===== config.mk =====
export PLATFORM = ihp-sg13g2
export DESIGN_NAME = image_four2three_unpack
export DESIGN_NICKNAME = d
export VERILOG_FILES = /design/src/rtl/image_four2three_unpack.sv
export SDC_FILE = /design/constraint.sdc
export NUM_CORES = 1
export LEC_CHECK = 0
export BUFFER_PORTS_ARGS = -buffer_cell sg13g2_buf_2
export CELL_PAD_IN_SITES_DETAIL_PLACEMENT = 0
export CELL_PAD_IN_SITES_GLOBAL_PLACEMENT = 1
export CORE_MARGIN = 20
export CORE_UTILIZATION = 45
export CTS_BUF_LIST = sg13g2_buf_8
export CTS_CLUSTER_DIAMETER = 150
export CTS_CLUSTER_SIZE = 5
export DETAILED_ROUTE_END_ITERATION = 8
export GPL_TIMING_DRIVEN = 0
export PLACE_DENSITY_LB_ADDON = 0.2
export SLEW_MARGIN = 25
export SYNTH_ARGS = -nofsm -noshare
export SYNTH_HDL_FRONTEND = slang
export SYNTH_SLANG_ARGS = --single-unit

===== constraint.sdc =====
create_clock -name clk -period 1.9 [get_ports clk]
set_input_delay 0.19 -clock clk [delete_from_list [all_inputs] [get_ports clk]]
set_output_delay 0.19 -clock clk [all_outputs]
set_load 0.01 [all_outputs]

===== src/rtl/image_four2three_unpack.sv =====
// image_four2three_unpack: drains a 4-byte/pixel FIFO in bursts, drops byte 3,
// emits 24-bit pixels. IMAGE_F2T_SWAP_RB_EN reverses the channel order.
module image_four2three_unpack #(
  parameter int WIDTH     = 8,
  parameter int ADDR_BITS = 10,
  parameter int BURST     = 64,
  parameter int PIX_BITS  = 20
) (
  input  logic                clk,
  input  logic                rst,
  input  logic                start,
  input  logic [PIX_BITS-1:0] pixel_total,
  input  logic [WIDTH-1:0]    fifo_dout,
  input  logic                fifo_M_Valid,
  output logic                fifo_rd_en,
  output logic [ADDR_BITS:0]  M_Count,
  output logic [3*WIDTH-1:0]  pixel_data,
  output logic                pixel_valid,
  input  logic                pixel_ready,
  output logic                busy,
  output logic                done
);

  localparam int MW = ADDR_BITS + 1;
  localparam int PW = 3 * WIDTH;
  localparam logic [PIX_BITS-1:0] BURST_P = PIX_BITS'(BURST);
  localparam logic [MW-1:0] MC_RST = MW'(4 * BURST);

  typedef enum logic [2:0] {
    S_IDLE,
    S_WAIT,
    S_READ,
    S_SETTLE,
    S_FLUSH
  } state_t;

  function automatic logic [PIX_BITS-1:0] clip_burst(
    input logic [PIX_BITS-1:0] rem
  );
    return (rem < BURST_P) ? rem : BURST_P;
  endfunction

  function automatic logic [MW-1:0] bytes_of(
    input logic [PIX_BITS-1:0] n
  );
    logic [PIX_BITS+1:0] b;
    b = {n, 2'b00};
    return MW'(b);
  endfunction

  state_t              state_q, state_d;
  logic [PIX_BITS-1:0] remaining_q, remaining_d;
  logic [PIX_BITS-1:0] burst_len_q, burst_len_d;
  logic [PIX_BITS-1:0] pix_iss_q, pix_iss_d;
  logic [PIX_BITS-1:0] rem_next;
  logic [MW-1:0]       m_count_q, m_count_d;
  logic [1:0]          hold_q, hold_d;
  logic [1:0]          lane_iss_q, lane_iss_d;
  logic [2:0]          inflight_q, inflight_d;
  logic                zero_done_q, zero_done_d;
  logic                rd_dly_q, rd_dly_d;
  logic [1:0]          lane_cap_q, lane_cap_d;
  logic [WIDTH-1:0]    b0_q, b0_d;
  logic [WIDTH-1:0]    b1_q, b1_d;
  logic [WIDTH-1:0]    b2_q, b2_d;
  logic [PW-1:0]       buf_q [4];
  logic [PW-1:0]       buf_d [4];
  logic [1:0]          wr_ptr_q, wr_ptr_d;
  logic [1:0]          rd_ptr_q, rd_ptr_d;
  logic [2:0]          cnt_q, cnt_d;

  logic          rd_en;
  logic          grp_start;
  logic          flush_done;
  logic          credit_ok;
  logic          push;
  logic          pop;
  logic [PW-1:0] pix_packed;

`ifdef IMAGE_F2T_SWAP_RB_EN
  assign pix_packed = {b0_q, b1_q, b2_q};
`else
  assign pix_packed = {b2_q, b1_q, b0_q};
`endif

  assign fifo_rd_en  = rd_en;
  assign M_Count     = m_count_q;
  assign pixel_valid = (cnt_q != 3'd0);
  assign pixel_data  = pixel_valid ? buf_q[rd_ptr_q] : '0;
  assign pop         = pixel_valid && pixel_ready;
  assign busy        = (state_q != S_IDLE);
  assign done        = zero_done_q | flush_done;

  // Burst sequencing: threshold, wait, grouped reads, settle, flush
  always_comb begin
    state_d     = state_q;
    remaining_d = remaining_q;
    burst_len_d = burst_len_q;
    m_count_d   = m_count_q;
    pix_iss_d   = pix_iss_q;
    lane_iss_d  = lane_iss_q;
    hold_d      = hold_q;
    zero_done_d = 1'b0;
    rd_en       = 1'b0;
    grp_start   = 1'b0;
    flush_done  = 1'b0;
    rem_next    = remaining_q - burst_len_q;
    credit_ok   = ({1'b0, cnt_q} + {1'b0, inflight_q}) < 4'd4;
    unique case (state_q)
      S_IDLE: begin
        if (start) begin
          if (pixel_total == '0) begin
            zero_done_d = 1'b1;
          end else begin
            remaining_d = pixel_total;
            burst_len_d = clip_burst(pixel_total);
            m_count_d   = bytes_of(clip_burst(pixel_total));
            pix_iss_d   = '0;
            lane_iss_d  = 2'd0;
            hold_d      = 2'd2;
            state_d     = S_WAIT;
          end
        end
      end
      S_WAIT: begin
        if (hold_q != 2'd0) begin
          hold_d = hold_q - 2'd1;
        end else if (fifo_M_Valid) begin
          state_d = S_READ;
        end
      end
      S_READ: begin
        if (lane_iss_q != 2'd0) begin
          rd_en = 1'b1;
        end else if (pix_iss_q != burst_len_q && credit_ok) begin
          rd_en     = 1'b1;
          grp_start = 1'b1;
        end
        if (rd_en) begin
          lane_iss_d = lane_iss_q + 2'd1;
          if (lane_iss_q == 2'd3) begin
            pix_iss_d = pix_iss_q + PIX_BITS'(1);
            if (pix_iss_d == burst_len_q) begin
              pix_iss_d   = '0;
              remaining_d = rem_next;
              if (rem_next != '0) begin
                burst_len_d = clip_burst(rem_next);
                m_count_d   = bytes_of(clip_burst(rem_next));
                hold_d      = 2'd1;
                state_d     = S_SETTLE;
              end else begin
                state_d = S_FLUSH;
              end
            end
          end
        end
      end
      S_SETTLE: begin
        if (hold_q == 2'd0) begin
          state_d = S_WAIT;
        end else begin
          hold_d = hold_q - 2'd1;
        end
      end
      S_FLUSH: begin
        if (cnt_q == 3'd0 && inflight_q == 3'd0) begin
          flush_done = 1'b1;
          state_d    = S_IDLE;
        end
      end
      default: state_d = S_IDLE;
    endcase
  end

  // Byte capture: lanes 0..2 stored, lane 3 completes the pixel
  always_comb begin
    rd_dly_d   = rd_en;
    lane_cap_d = lane_cap_q;
    b0_d       = b0_q;
    b1_d       = b1_q;
    b2_d       = b2_q;
    push       = 1'b0;
    if (rd_dly_q) begin
      lane_cap_d = lane_cap_q + 2'd1;
      case (lane_cap_q)
        2'd0:    b0_d = fifo_dout;
        2'd1:    b1_d = fifo_dout;
        2'd2:    b2_d = fifo_dout;
        default: push = 1'b1;
      endcase
    end
  end

  // Output buffer and in-flight credit tracking
  always_comb begin
    buf_d      = buf_q;
    wr_ptr_d   = wr_ptr_q;
    rd_ptr_d   = rd_ptr_q;
    cnt_d      = cnt_q;
    inflight_d = inflight_q;
    if (push) begin
      buf_d[wr_ptr_q] = pix_packed;
      wr_ptr_d        = wr_ptr_q + 2'd1;
    end
    if (pop) begin
      rd_ptr_d = rd_ptr_q + 2'd1;
    end
    case ({push, pop})
      2'b10:   cnt_d = cnt_q + 3'd1;
      2'b01:   cnt_d = cnt_q - 3'd1;
      default: cnt_d = cnt_q;
    endcase
    case ({grp_start, push})
      2'b10:   inflight_d = inflight_q + 3'd1;
      2'b01:   inflight_d = inflight_q - 3'd1;
      default: inflight_d = inflight_q;
    endcase
  end

  // State registers with synchronous reset
  always_ff @(posedge clk) begin
    if (rst) begin
      state_q     <= S_IDLE;
      remaining_q <= '0;
      burst_len_q <= '0;
      pix_iss_q   <= '0;
      m_count_q   <= MC_RST;
      hold_q      <= 2'd0;
      lane_iss_q  <= 2'd0;
      inflight_q  <= 3'd0;
      zero_done_q <= 1'b0;
      rd_dly_q    <= 1'b0;
      lane_cap_q  <= 2'd0;
      b0_q        <= '0;
      b1_q        <= '0;
      b2_q        <= '0;
      for (int i = 0; i < 4; i++) begin
        buf_q[i] <= '0;
      end
      wr_ptr_q    <= 2'd0;
      rd_ptr_q    <= 2'd0;
      cnt_q       <= 3'd0;
    end else begin
      state_q     <= state_d;
      remaining_q <= remaining_d;
      burst_len_q <= burst_len_d;
      pix_iss_q   <= pix_iss_d;
      m_count_q   <= m_count_d;
      hold_q      <= hold_d;
      lane_iss_q  <= lane_iss_d;
      inflight_q  <= inflight_d;
      zero_done_q <= zero_done_d;
      rd_dly_q    <= rd_dly_d;
      lane_cap_q  <= lane_cap_d;
      b0_q        <= b0_d;
      b1_q        <= b1_d;
      b2_q        <= b2_d;
      buf_q       <= buf_d;
      wr_ptr_q    <= wr_ptr_d;
      rd_ptr_q    <= rd_ptr_d;
      cnt_q       <= cnt_d;
    end
  end

endmodule


==> results of run 1 <==
cell type report:
type	instances	share of cell area (%)
Timing Repair Buffer	223	8.83
Inverter	25	0.559
Tie cell	193	5.76
Multi-Input combinational cell	917	37.6
Clock inverter	3	0.0671
Sequential cell	189	38.2
Clock buffer	49	4.75
Buffer	110	4.27
layer usage:
layer / up-vias / global-route usage, % / wire (um)
Metal1: 5122 / - / -
Metal2: 4407 / 22.7 / 22900
Metal3: 149 / 16.5 / 21400
Metal4: 2 / 0.262 / 1040
Metal5: - / 0 / 2
through the flow:
stage          util (%)  hold WS, ps
2_1_floorplan         -          275
3_3_place_gp       50.8          286
3_5_place_dp       51.9          292
4_1_cts            56.1         25.5
5_1_grt            57.3         24.6
6_report           57.3         43.5
state kept, by name (all words and copies together), names as in the netlist:
| name | cells |
|---|---|
| lane_iss_q | 2 |
| wr_ptr_q | 2 |
| b0_q | 8 |
| hold_q | 2 |
| rd_dly_q | 1 |
| cnt_q | 3 |
| remaining_q | 20 |
| b2_q | 8 |
| b1_q | 8 |
| zero_done_q | 1 |
| rd_ptr_q | 2 |
| burst_len_q | 7 |
| M_Count | 1 |
| pix_iss_q | 20 |
| inflight_q | 3 |
| buf_q | 96 |
| state_q | 3 |
| lane_cap_q | 2 |
power groups by stage:
stage | Combinational (mW) | Clock [mW] | Sequential [mW]
finish | 3.84 | 3.07 | 5.91
global route | 4.18 | 3.27 | 5.93
CTS | 3.46 | 3.10 | 5.90
detailed placement | 2.95 | 0 | 5.95
global placement | 2.85 | 0 | 5.94
floorplan | 2.18 | 0 | 5.90
worst paths after layout:
check                 start              to  slack [ps]  cells past startpoint
min reg2reg       buf_q[39]       buf_q[39]         300                      2
min                   start     zero_done_q          40                      3
max reg2reg  remaining_q[2]  burst_len_q[5]        -150                     14
max          remaining_q[2]  burst_len_q[5]        -150                     14
cell usage in the layout, fill, tap and decap left out, types with 7 or more instances in the layout:
| cell | n |
|---|---|
| nand3_1 | 22 |
| and2_1 | 34 |
| o21ai_1 | 61 |
| nor4_1 | 13 |
| xnor2_1 | 19 |
| dfrbpq_2 | 15 |
| or2_1 | 8 |
| nand2_1 | 296 |
| nor3_2 | 9 |
| nor2_2 | 16 |
| buf_2 | 89 |
| buf_8 | 67 |
| mux2_1 | 10 |
| xor2_1 | 19 |
| nor2b_1 | 20 |
| tiehi | 189 |
| a21oi_2 | 8 |
| dfrbpq_1 | 174 |
| nand2b_1 | 18 |
| a221oi_1 | 11 |
| mux4_1 | 24 |
| a21oi_1 | 159 |
| nor2_1 | 74 |
| nor3_1 | 23 |
| and3_1 | 7 |
| buf_1 | 208 |
| a22oi_1 | 16 |
| inv_1 | 28 |
| nand4_1 | 12 |
| buf_4 | 12 |
| a21o_1 | 9 |
timing repair:
item	CTS	global route
endpoints found under the setup margin	68	115
gates cloned	0	0
setup buffers	65	42
pin swaps	28	42
resized for setup	55	61
hold buffers	0	0
critical path: stages (launching register included):
cell	delay, ps
dfrbpq_2	200
buf_1	90
nor2b_1	110
buf_4	120
o21ai_1	110
buf_1	100
a221oi_1	130
buf_4	140
mux2_1	160
a221oi_1	160
buf_4	150
o21ai_1	70
buf_4	90
buf_8	80
a221oi_1	180
cells by family after synthesis:
logic type,count (synthesis),share of synthesized area [%]
multiplexers,34,5.60
XOR/XNOR,38,2.82
flip-flops,189,47.3
buffers and inverters,145,6.65
other,2,0.0742
AO/OA/AOI/OAI,265,13.0
AND/OR/NAND/NOR,580,24.5
==> summary.txt, run 1 <==
Outcome
  • Result of the run: finished, violations left
  • Violated checks: fanout limit, setup timing

Layout
  • Area taken by multi-input logic gates: 9150 um^2
  • Number of standard cells in the layout, taps in and fillers out: between 1.5k and 2k
  • Layout Cell Area excl Fill: about 24000 um^2
  • Area of all sequential standard cells: between 9000 and 10000 um^2
  • Diode insertion count for antenna repair: 0
  • Layout overhead on the synthesized area: 24.4%
  • Total of fill cells in the finished design: approximately 2.4k
  • Fraction of final layout cells sized beyond drive strength 1: 13.9%
  • Number of nets in the layout: 1741

STA
  • Number of failing hold endpoints at the final stage: 0
  • Pins over their fanout limit: 1
  • Relative slew slack: around four fifths
  • Slack of the critical path: -154 ps
  • Final setup violation count: 17
  • Skew final: 9.65 ps
  • Total count of max-transition violations in the final report: 0
  • RSZ-0062 raised after global routing: true
  • Maximum clock frequency: roughly 0.49 GHz
  • Slew at the pin closest to its max-slew limit: between 400 and 500 ps
  • Tcrit/Tclk final: 108%
  • Post-route minimum period: 2050 ps
  • Sum of negative setup slack: -1250 ps

Synth
  • Most frequent cell after synthesis: nand2_1
  • Cell type with the highest aggregate area in the netlist: dfrbpq_1
  • Total of warnings raised by yosys: 1
  • Leading register cell type out of synthesis: dfrbpq_1
  • Syn avg cell area: between 15 and 20 um^2
  • Netlist area before placement: between 15000 and 20000 um^2
  • Top cells by instance count after synthesis: nand2_1, dfrbpq_1, a21oi_1, buf_1, nor2_1
  • Fraction of post-synthesis cell area in the top cell type by area: 47.3%
  • Post-synthesis sequential element count: around 190
  • Cells after synthesis: ~1.3k
  • Register area share after synthesis: about 47%
  • Post-synthesis cell type count: 37
  • Synth area leaders: dfrbpq_1, nand2_1, a21oi_1

GRT
  • Via count of the first global-routing pass: approximately 9.9k
  • Antenna violations before repair: 0
  • GRT Residual Overflow: 0
  • Global-route wire length before repair: between 60000 and 70000 um
  • All-layer global routing usage: 9.71%
  • Maximum number of pins on one net before global-route repair: 17

Power and ir drop
  • Portion of total power attributed to the clock network: roughly a quarter
  • Net switching fraction of the power: between 20% and 30%
  • Peak VDD IR: approximately 16 mV
  • Share of power burned in registers: a little under half
  • Cell Int Power: between 9 and 10 mW
  • Leakage power summed over all cells: about 1200 nW
  • Comb power frac: between 30% and 40%
  • Reported net switching power: about 3.3 mW
  • Power consumption: approximately 13 mW
  • Total power per unit cell area: ~530 nW/um^2

CTS
  • Maximum number of buffers from clock root to sink: 3
  • CTS root buffer: buf_8
  • # clock sinks: 189
  • Skew-Pair Late Insertion Delay: slightly above 300 ps
  • TritonCTS Buffers: 49
  • Clock Pin Slew Worst Setup and Hold Paths: approximately 30 ps
  • Total number of H-tree levels: 5
  • TritonCTS clock tree: built

Die
  • Die width: ~250 um
  • Number of primary I/O pins: 72
  • Initial core utilization: 46.1%
  • Total Die Area: roughly 62000 um^2
  • Total core area: around 42000 um^2
  • Die Height: approximately 250 um
  • Count of inserted tapcells: 0
  • Number of cell rows: between 50 and 60

Placement
  • Half-perimeter wire length after detailed placement: 34000 um
  • Routability congestion estimate from global placement: about 0.5
  • Pre-CTS WS: -736 ps
  • Placement-stage cell area: about 22000 um^2
  • Post-placement cell count: around 1.6k
  • Port Buffers: 66

Routing
  • Post-Route WL: between 40000 and 50000 um
  • DRC viols: 0
  • Count of routing violations after the opening detailed-route iteration: ~500
  • Vias: ~9.7k
  • Via density per instance: between 5 and 6
  • DRT antenna net count: 0
  • Wirelength per Cell: approximately 26 um
  • Count of TritonRoute iterations in the first routing pass: 5

Worst setup path
  • Worst Path Class, Setup: flip-flop to flip-flop
  • Critical path data required time: slightly above 2000 ps
  • Kind of start point of the critical path: flip-flop
  • Critical Path Fanout Max: 8
  • Worst setup EP type: flip-flop
  • Data arrival time of the worst path: between 2000 and 2500 ps

Run
  • Max cap viols: 0

Hold path
  • Type of the most critical hold path: input pin to flip-flop
Note: power is estimated with default switching activity, not from simulation.
==> run 2, diff against run 1 <==
--- a/config.mk
+++ b/config.mk
@@ -15,6 +15,7 @@
 export CTS_CLUSTER_SIZE = 5
 export DETAILED_ROUTE_END_ITERATION = 8
 export GPL_TIMING_DRIVEN = 0
+export HOLD_SLACK_MARGIN = 0.1
 export PLACE_DENSITY_LB_ADDON = 0.2
 export SLEW_MARGIN = 25
 export SYNTH_ARGS = -nofsm -noshare
==> summary.txt, run 2 (synthesis gave the netlist of run 1 again) <==
Outcome
  • Result of the run: finished, violations left
  • Violated checks: fanout limit, setup timing

STA
  • RSZ-0062 raised after global routing: true
  • Skew final: between 9 and 10 ps
  • Maximum clock frequency: between 0.4 and 0.5 GHz
  • Tcrit/Tclk final: 106%
  • Worst Hold Margin: ~130 ps
  • Total count of max-transition violations in the final report: 0
  • Relative slew slack: 80.8%
  • Slack of the critical path: -109 ps
  • Slew at the pin closest to its max-slew limit: between 400 and 500 ps
  • Post-route minimum period: between 2000 and 2500 ps
  • Final setup violation count: 17
  • Sum of negative setup slack: -876 ps
  • Number of failing hold endpoints at the final stage: 0
  • Pins over their fanout limit: 1

Routing
  • Post-Route WL: 45400 um
  • Metal4 layer wire length in the routed design: 1270 um
  • DRC viols: 0
  • Vias: 9697
  • Wirelength per Cell: roughly 26 um
  • Count of TritonRoute iterations in the first routing pass: 5
  • Routed length on Metal2: 22800 um
  • Count of routing violations after the opening detailed-route iteration: 545
  • DRT antenna net count: 0
  • Via density per instance: 5.63
  • Metal3 WL: 21300 um

Layout
  • Most common library cell in the layout ignoring fill and taps: nand2_1
  • Layout overhead on the synthesized area: 25.4%
  • Fraction of final layout cells sized beyond drive strength 1: 13.8%
  • Commonest cells after routing, fill and taps aside: nand2_1, buf_1, tiehi, dfrbpq_1, a21oi_1
  • Number of standard cells in the layout, taps in and fillers out: about 1.7k
  • Top reg by flops: buf_q
  • Total of fill cells in the finished design: roughly 2.3k
  • Number of nets in the layout: roughly 1.8k
  • Largest registers: buf_q x96, pix_iss_q x20, remaining_q x20
  • Diode insertion count for antenna repair: 0
  • Post-layout util: between 50% and 60%
  • Largest register FFs: 96

Worst setup path
  • Critical Path Fanout Max: 8
  • Kind of start point of the critical path: flip-flop
  • Worst setup EP type: flip-flop
  • Critical path data required time: 2050 ps
  • Path depth of the worst reg2reg path: 14
  • Worst Path Class, Setup: flip-flop to flip-flop
  • Data arrival time of the worst path: roughly 2200 ps

Power and ir drop
  • Peak VDD IR: between 15 and 20 mV
  • Cell Int Power: 9.52 mW
  • Share of power burned in registers: about 46%
  • Total power per unit cell area: between 500 and 600 nW/um^2
  • Power consumption: ~13 mW
  • Leakage power summed over all cells: around 1200 nW
  • Portion of total power attributed to the clock network: 23.9%
  • Reported net switching power: about 3.3 mW
  • Comb power frac: between 30% and 40%
  • Net switching fraction of the power: around 26%

Die
  • Number of primary I/O pins: 72
  • Die width: 248 um
  • Initial core utilization: between 40% and 50%
  • Number of cell rows: 54
  • Count of inserted tapcells: 0
  • Die Height: roughly 250 um
  • Total Die Area: between 60000 and 70000 um^2
  • Total core area: 42400 um^2

Placement
  • Half-perimeter wire length after detailed placement: roughly 34000 um
  • Routability congestion estimate from global placement: 0.489
  • Port Buffers: 66
  • Post-placement cell count: 1573

GRT
  • GRT Residual Overflow: 0
  • Via count of the first global-routing pass: approximately 10k
  • Maximum number of pins on one net before global-route repair: 17
  • Global-route wire length before repair: around 70000 um
  • All-layer global routing usage: under 10%
  • Antenna violations before repair: 0

CTS
  • CTS root buffer: buf_8
  • Skew-Pair Late Insertion Delay: about 310 ps
  • TritonCTS clock tree: built
  • Maximum number of buffers from clock root to sink: 3
  • Clock Pin Slew Worst Setup and Hold Paths: 30 ps
  • TritonCTS Buffers: 49
  • Total number of H-tree levels: 5
  • # clock sinks: between 150 and 200

Run
  • Max cap viols: 0

Hold path
  • Cell depth of the worst min-delay path: 3
  • Type of the most critical hold path: input pin to flip-flop
run 2: metrics by stage:
stage	instance area [um^2]	setup slack (ps)
final	24500	-109
after floorplan	20900	131
after global placement	21500	-456
after detailed placement	22000	-736
after CTS	24000	-152
after global routing	24500	-278
run 2: metal layers:
layer | up-vias | global-route usage [%] | part of all wire (%)
Metal3 | 168 | 16.6 | 47
Metal1 | 5141 | - | -
Metal4 | 0 | 0.375 | 2.8
Metal2 | 4388 | 22.6 | 50
Metal5 | - | 0 | 0
run 2: what timing repair did:
action / in CTS / in global routing
setup buffers: 65 / 42
setup endpoints to repair: 68 / 115
hold endpoints to repair: 26 / 0
resized for setup: 55 / 61
pin swaps: 28 / 42
hold buffers: 12 / 0
run 2: cell type report:
| type | count | area [um^2] | area share (%) |
|---|---|---|---|
| inverters | 25 | 136 | 0.555 |
| flip-flops and latches | 189 | 9290 | 37.9 |
| plain buffers | 110 | 1040 | 4.24 |
| tie cells | 193 | 1400 | 5.71 |
| repair buffers | 235 | 2340 | 9.56 |
| clock buffers | 49 | 1160 | 4.71 |
| multi-input cells | 917 | 9150 | 37.3 |
| clock inverters | 3 | 16.3 | 0.0666 |
run 2: worst max-delay path, stage by stage (launching register included):
cell and delay, ps:
dfrbpq_2 200, buf_1 90, nor2b_1 110, buf_4 120
o21ai_1 90, buf_1 80, a221oi_1 130, buf_4 140
mux2_1 160, a221oi_1 160, buf_4 150, o21ai_1 70
buf_4 90, buf_8 80, a221oi_1 170
run 2: power by group through the flow:
stage	combinational [mW]	clock, mW	sequential (mW)
after detailed placement	2.95	0	5.95
after global routing	4.21	3.27	5.93
final	3.85	3.07	5.91
after floorplan	2.18	0	5.90
after global placement	2.85	0	5.94
after CTS	3.47	3.10	5.90
run 2: final timing paths:
| kind | startpoint | to | slack [ps] |
|---|---|---|---|
| worst min register to register | buf_q[39] | buf_q[39] | 300 |
| worst max-delay path | remaining_q[2] | burst_len_q[5] | -110 |
| worst max register to register | remaining_q[2] | burst_len_q[5] | -110 |
| worst min-delay path | pixel_total[17] | remaining_q[17] | 130 |
